`config.mk`:
```
export PLATFORM = asap7
export DESIGN_NAME = branch_predictor
export DESIGN_NICKNAME = d
export VERILOG_FILES = /design/src/rtl/branch_predictor.sv
export SDC_FILE = /design/constraint.sdc
export NUM_CORES = 2
export LEC_CHECK = 0
export ABC_CLOCK_PERIOD_IN_PS = 1220
export BUFFER_PORTS_ARGS = -buffer_cell BUFx3_ASAP7_75t_R
export CORE_MARGIN = 1
export CORE_UTILIZATION = 47
export CORNER = TC
export DETAILED_ROUTE_END_ITERATION = 12
export GPL_TIMING_DRIVEN = 0
export PLACE_DENSITY = 0.75
export RECOVER_POWER = 50
export SLEW_MARGIN = 20
export SYNTH_ARGS = -nofsm -noshare
export SYNTH_HDL_FRONTEND = slang
export SYNTH_SLANG_ARGS = --single-unit
```
`constraint.sdc`:
```
# times in ps, capacitances in fF
create_clock -name clk -period 1220 [get_ports clk]
set_input_delay 0 -clock clk [delete_from_list [all_inputs] [get_ports clk]]
set_output_delay 0 -clock clk [all_outputs]
set_load 5 [all_outputs]
```
`src/rtl/branch_predictor.sv`:
```
// Direct-mapped branch target buffer with 2-bit saturating direction counters.
// Optional statistics counters are compiled in only when BRANCH_PREDICTOR_STATS_EN is defined.
module branch_predictor #(
  parameter int WIDTH_DATA_LENGTH = 32,
  parameter int INDEX_BITS        = 4
) (
  input  logic                         clk,
  input  logic                         rst,
  input  logic [WIDTH_DATA_LENGTH-1:0] PC_F,
  output logic                         Predicted,
  output logic [WIDTH_DATA_LENGTH-1:0] PC_Pre,
  input  logic                         Update_En,
  input  logic [WIDTH_DATA_LENGTH-1:0] PC_E,
  input  logic                         Execute,
  input  logic [WIDTH_DATA_LENGTH-1:0] PC_ALU,
  input  logic [1:0]                   Result,
  output logic [31:0]                  Br_Count,
  output logic [31:0]                  Miss_Count
);

  localparam int unsigned ENTRIES = 1 << INDEX_BITS;
  localparam int          TAG_W   = WIDTH_DATA_LENGTH - INDEX_BITS - 2;

  logic                         valid_q  [ENTRIES];
  logic [TAG_W-1:0]             tag_q    [ENTRIES];
  logic [WIDTH_DATA_LENGTH-1:0] target_q [ENTRIES];
  logic [1:0]                   ctr_q    [ENTRIES];

  logic [INDEX_BITS-1:0] f_idx;
  logic [TAG_W-1:0]      f_tag;
  logic                  f_hit;
  logic [INDEX_BITS-1:0] e_idx;
  logic [TAG_W-1:0]      e_tag;
  logic                  e_hit;
  logic [1:0]            e_ctr_next;
  logic                  e_new_target;
  logic                  unused_pc_e_low;

  assign unused_pc_e_low = ^PC_E[1:0];

  always_comb begin
    f_idx     = PC_F[INDEX_BITS+1:2];
    f_tag     = PC_F[WIDTH_DATA_LENGTH-1:INDEX_BITS+2];
    f_hit     = valid_q[f_idx] && (tag_q[f_idx] == f_tag);
    Predicted = f_hit && ctr_q[f_idx][1];
    PC_Pre    = Predicted ? target_q[f_idx] : PC_F + WIDTH_DATA_LENGTH'(4);
  end

  always_comb begin
    e_idx        = PC_E[INDEX_BITS+1:2];
    e_tag        = PC_E[WIDTH_DATA_LENGTH-1:INDEX_BITS+2];
    e_hit        = valid_q[e_idx] && (tag_q[e_idx] == e_tag);
    e_new_target = (Result == 2'b00) || (Result == 2'b11);
    e_ctr_next   = ctr_q[e_idx];
    if (Execute) begin
      if (ctr_q[e_idx] != 2'b11) e_ctr_next = ctr_q[e_idx] + 2'd1;
    end else begin
      if (ctr_q[e_idx] != 2'b00) e_ctr_next = ctr_q[e_idx] - 2'd1;
    end
  end

  // Lookup reads only registered state, so a same-cycle update is seen next cycle.
  always_ff @(posedge clk) begin
    if (rst) begin
      for (int unsigned i = 0; i < ENTRIES; i++) begin
        valid_q[INDEX_BITS'(i)]  <= 1'b0;
        tag_q[INDEX_BITS'(i)]    <= '0;
        target_q[INDEX_BITS'(i)] <= '0;
        ctr_q[INDEX_BITS'(i)]    <= 2'b01;
      end
    end else if (Update_En) begin
      if (e_hit) begin
        ctr_q[e_idx] <= e_ctr_next;
        if (e_new_target) target_q[e_idx] <= PC_ALU;
      end else if (Execute) begin
        valid_q[e_idx]  <= 1'b1;
        tag_q[e_idx]    <= e_tag;
        target_q[e_idx] <= PC_ALU;
        ctr_q[e_idx]    <= 2'b10;
      end
    end
  end

`ifdef BRANCH_PREDICTOR_STATS_EN
  logic [31:0] br_count_q;
  logic [31:0] miss_count_q;

  always_ff @(posedge clk) begin
    if (rst) begin
      br_count_q   <= '0;
      miss_count_q <= '0;
    end else if (Update_En) begin
      br_count_q <= br_count_q + 32'd1;
      if (Result != 2'b01) miss_count_q <= miss_count_q + 32'd1;
    end
  end

  assign Br_Count   = br_count_q;
  assign Miss_Count = miss_count_q;
`else
  assign Br_Count   = '0;
  assign Miss_Count = '0;
`endif

endmodule

```
After elaboration in Yosys (flattened, before gate mapping)
Memory sizes are Yosys's and may differ from the RTL's. Index checks and enable logic that the tools add are counted.

Add/subtract/negate cells: 3. Equal/unequal tests: 4. Mux-type cells: 34. Bitwise operators: 2. Reductions and logical operators: 10.

Operator list (number): 32-bit two-way mux (3); 26-bit equality test (2); 32-bit by 3-bit adder with 32-bit output (second input constant) (1); 32-bit OR reduction (1); 26-bit two-way mux (1); 26-bit OR reduction (1); 1-bit two-way mux (21); 4-bit two-way mux (4); 2-bit two-way mux (5); 1-bit logical AND (3); 2-bit by 1-bit adder with 2-bit output (second input constant) (1); 2-bit equality test (second input constant) (1); 2-bit zero test (1); 2-bit != test (second input constant) (1); 1-bit bitwise OR (2); 2-bit nonzero test (1); 2-bit OR reduction (1); 2-bit by 1-bit subtractor with 2-bit output (second input constant) (1); 1-bit logical OR (1); 1-bit OR reduction (1).

Bits in registers: 0. Bits in writable memories: 976. Input bits: 102. Output and inout port bits: 97. Word-level logic and storage cells: 57. Memories: 4.

Memories: target_q (words 16, bits a word 32, read ports 1, clocked after memory_dff 0, write ports 16, RTL line 26) `logic [WIDTH_DATA_LENGTH-1:0] target_q [ENTRIES];`; tag_q (words 16, bits a word 26, read ports 2, clocked after memory_dff 0, write ports 16, RTL line 25) `logic [TAG_W-1:0] tag_q [ENTRIES];`; ctr_q (words 16, bits a word 2, read ports 2, clocked after memory_dff 0, write ports 16, RTL line 27) `logic [1:0] ctr_q [ENTRIES];`; valid_q (words 16, bits a word 1, read ports 2, clocked after memory_dff 0, write ports 16, RTL line 24) `logic valid_q [ENTRIES];`.

Logic depth before layout (Yosys ltp)
Word-level depth: 10. Depth in mapped cells: 17. Mapped depth without buffers: 11.

Worst setup path after synthesis
Ideal clock, no wire load.

Path type: input to register. Start point: in PC_E[3]. End point: mem tag_q[7][19] (netlist bit). Library setup time: 18.2 ps. Data arrival time: 448.2 ps. Data required time: 1201.8 ps. Path slack: 753.7 ps. Stages: 17. Path buffers: 7. Cells stage by stage: BUFx6f > BUFx12f > BUFx3 > BUFx3 > OA211x2 > AO21x1 > OR4x1 > NAND3x1 > OR4x1 > NOR3x2 > AND3x1 > BUFx3 > OR5x1 > BUFx3 > BUFx4f > OAI21x1 > OA21x2.

RTL lines: from (decl) (RTL line 13) `input logic [WIDTH_DATA_LENGTH-1:0] PC_E,`; to (decl) (RTL line 25).

Worst setup path in the final report
Start point: in PC_F[2]. End point: out PC_Pre[30].

Cells in the longest elaborated chain, start to end: 5. Elaborated cells between the ends (all ways): 9. Those cells by class: add/sub (1); eq/ne (1); mux (1); reduce/logical (2); memory (4).

RTL lines: from (decl) (RTL line 9) `input logic [WIDTH_DATA_LENGTH-1:0] PC_F,`; memory 16 x 26 bit; 26-bit equality test (RTL line 44) `f_hit = valid_q[f_idx] && (tag_q[f_idx] == f_tag);`; 1-bit logical AND (RTL line 44); 1-bit logical AND (RTL line 45) `Predicted = f_hit && ctr_q[f_idx][1];`; 32-bit two-way mux (*) (RTL line 46) `PC_Pre = Predicted ? target_q[f_idx] : PC_F + WIDTH_DATA_LENGTH'(4);`; to (decl) (RTL line 11) `output logic [WIDTH_DATA_LENGTH-1:0] PC_Pre,`.

Every way passes the cells marked *; elsewhere a longest branch is shown, timed or not.

==> flow_summary.toml <==
[global_route]
grt_pass1_vias = 64100
grtUsageTotal_pct = 20.6
grt_overflow_total = 0
grt_max_degree = 26
grt_pass1_wl_mm = 46.5

[yosys]
synth_most_common_cell = "DFFHQNx1"
async_flop_share_pct = 0
synthDistinctLibCells = 50
ys_seq_area_share_pct = 34.0
netlist_top_cells_count = "DFFHQNx1, AO21x1, BUFx2, INVx1, OA211x2"
syn_area_per_cell_um2 = 0.123
yosysWarningCount = 1
yosysTopAreaCellShare_pct = 34.0
synth_cells = 6806
ys_ff_latch = 976
yosysTopAreaCell = "DFFHQNx1"
syn_area_um2 = 838
synth-main-ff-cell = "DFFHQNx1"
synth_area_leaders = "DFFHQNx1, AO21x1, OA211x2, NOR3x1, NAND2x1"

[setup_path]
reg2reg_to = "target_q[13][26]"
r2r_start = "tag_q[7][24]"
cp-start-kind = "input port"
crit_type = "in -> out"
cp-startpoint = "PC_F[2]"
cp_data_required_time_ps = 1220
end_kind = "primary output"
critical_path.max_fanout = 10
arrival_ps = 708
endpoint = "PC_Pre[30]"
reg2reg_depth = 15
worst-r2r-setup-slack_ps = 573

[timing]
report.final.slew_viol_count = 0
tns_ps = 0
rsz0062_at_grt = "no"
fmax_mhz = 1410
slew-limit-headroom_pct = 50.0
min_period_ps = 708
hold_viol = 0
fin_crit_sh_pct = 58.0
skew_ps = 20.9
finalSetupViolations = 0
setup_slack_ps = 512
tightest_slew_ps = 160

[routing]
wl_m2_mm = 8.59
first_iter_violations = 2585
drtPass1Iterations = 5
vias = 77600
wirelength_mm = 35.3
vias_per_cell = 9.87
top_layer_used = "M7"
drc = 0
ant_nets = 0
wl_m3_mm = 15.2
wl_per_cell_um = 4.50
m4_length_mm = 7.42

[flow_run]
cap_viol_max_count = 0

[floorplanning]
pin_count = 199
start_util_pct = 47.2
fp-row-count = 156
dieHeight_um = 44.2
die_w_um = 44.2
core_um2 = 1780
die_area_um2 = 1960

[layout]
nets = 7524
diodes = 0
fillers = 8860
area_delta_synth_final_pct = 9.08
multi_input_area_um2 = 462
seq_area_um2 = 285
layout-drive-gt1-share_pct = 35.7

[clock_tree]
cts_tree = "built"
cts_buffer_depth = 3
cts_hold_buf = 389
cts_inserted_buffers = 54
htree_levels = 2
clock-sinks = 976
clockRootBuffer = "BUFx8"
clk_latency_ps = 125
cts_resized = 0
clk_pin_slew_ps = 19
cts_setup_buffers = 0

[placed_design]
port_buffers = 108
routabilityCongestion = 0.840
dpl_worst_slack_ps = 547
hpwl_mm = 26.1

[power]
powerDensity_nw_per_um2 = 2330
vdd_drop_max_uv = 1550
p_leak_nw = 872

[run_status]
status = "finished, final reports clean"

[worst_hold_path]
min_path_type = "in -> reg"
[placed cells by master (no fill, tap or decap), types with 10 or more instances in the layout]
cell      count
XOR2x2       22
OR4x1        50
AO21x1      838
TIELOx1      64
AOI211x1     18
XNOR2x2      28
AND5x1       10
AO32x1      218
INVx1       615
NOR3x1      374
OR3x1       224
BUFx16f      49
BUFx24       10
NAND2x1     576
OAI21x1     205
BUFx3       179
NOR2x1      187
OR5x1        20
OA211x2     582
OA21x2      452
NAND3x1      10
AOI21x1      18
AND3x1      259
AO22x1       18
OA33x2       16
BUFx2      1122
AND4x1      103
OR2x2        43
AND2x2       88
DFFHQNx1    976
BUFx4f       15
[state kept, by name, summed over array words and instances (netlist names)]
register and flops:
ctr_q 32, tag_q 416, target_q 512, valid_q 16
[report_power, final]
group	leakage [nW]	switching, mW	internal [mW]
logic	619	0.231	0.133
registers	214	0.00813	0.960
clock network	39.5	0.379	0.420
total	872	0.618	1.51
[kinds of logic after synthesis]
family / synth area share, %
AO/OA/AOI/OAI: 30.0
XOR/XNOR: 0.957
adder cells (fa/ha/maj): 0.0313
buffers and inverters: 10.9
flip-flops: 34.0
other: 0.00522
AND/OR/NAND/NOR: 24.1
[critical path: stages]
cell and delay [ps]:
BUFx3 21, BUFx2 39, BUFx2 58, BUFx2 69, BUFx2 68, AO21x1 34, AOI211x1 31, OA211x2 47
OR4x1 38, OR3x1 36, OR5x1 50, BUFx2 38, BUFx2 47, OR3x1 48, OA21x2 25, BUFx3 23
[metal layers]
metal  global-route usage [%]  vias to the layer above
M7                     0.0395                        -
M2                       38.4                    40000
M6                      0.728                       31
M5                       11.3                      452
M4                       13.3                     2327
M3                       38.8                     9748
M1                          -                    25000
[through the flow]
stage	hold slack (ps)	std cells	utilization (%)	cell area, um2	total power [mW]
after floorplan	8.20	6869	-	841	1.23
after global placement	32.7	7368	48.5	862	1.33
after detailed placement	32.9	7368	48.5	862	1.33
after CTS	0.0713	7859	51.6	917	2.10
after global routing	2.67	7859	51.5	914	2.14
final	6.91	7859	51.5	914	2.13
[how the worst min path moves through the flow]
| stage | from | end | slack (ps) | cells after the start |
|---|---|---|---|---|
| 2_1_floorplan | PC_ALU[0] | target_q[14][0] | 8 | 1 |
| 3_3_place_gp | PC_ALU[24] | target_q[12][24] | 33 | 2 |
| 3_5_place_dp | PC_ALU[24] | target_q[12][24] | 33 | 2 |
| 4_1_cts | PC_ALU[8] | target_q[15][8] | 0.07 | 8 |
| 5_1_grt | PC_ALU[30] | target_q[12][30] | 3 | 8 |
| 6_report | PC_E[16] | tag_q[12][10] | 7 | 7 |
[area by class of cell]
cell class,count,area share (%)
Sequential cell,976,31.1
Clock inverter,19,0.421
Multi-Input combinational cell,4397,50.5
Buffer,817,6.76
Timing Repair Buffer,497,4.14
Clock buffer,83,2.56
Inverter,615,2.94
Tie cell,64,0.306
Tap cell,391,1.25
Note: power is estimated with default switching activity, not from simulation.
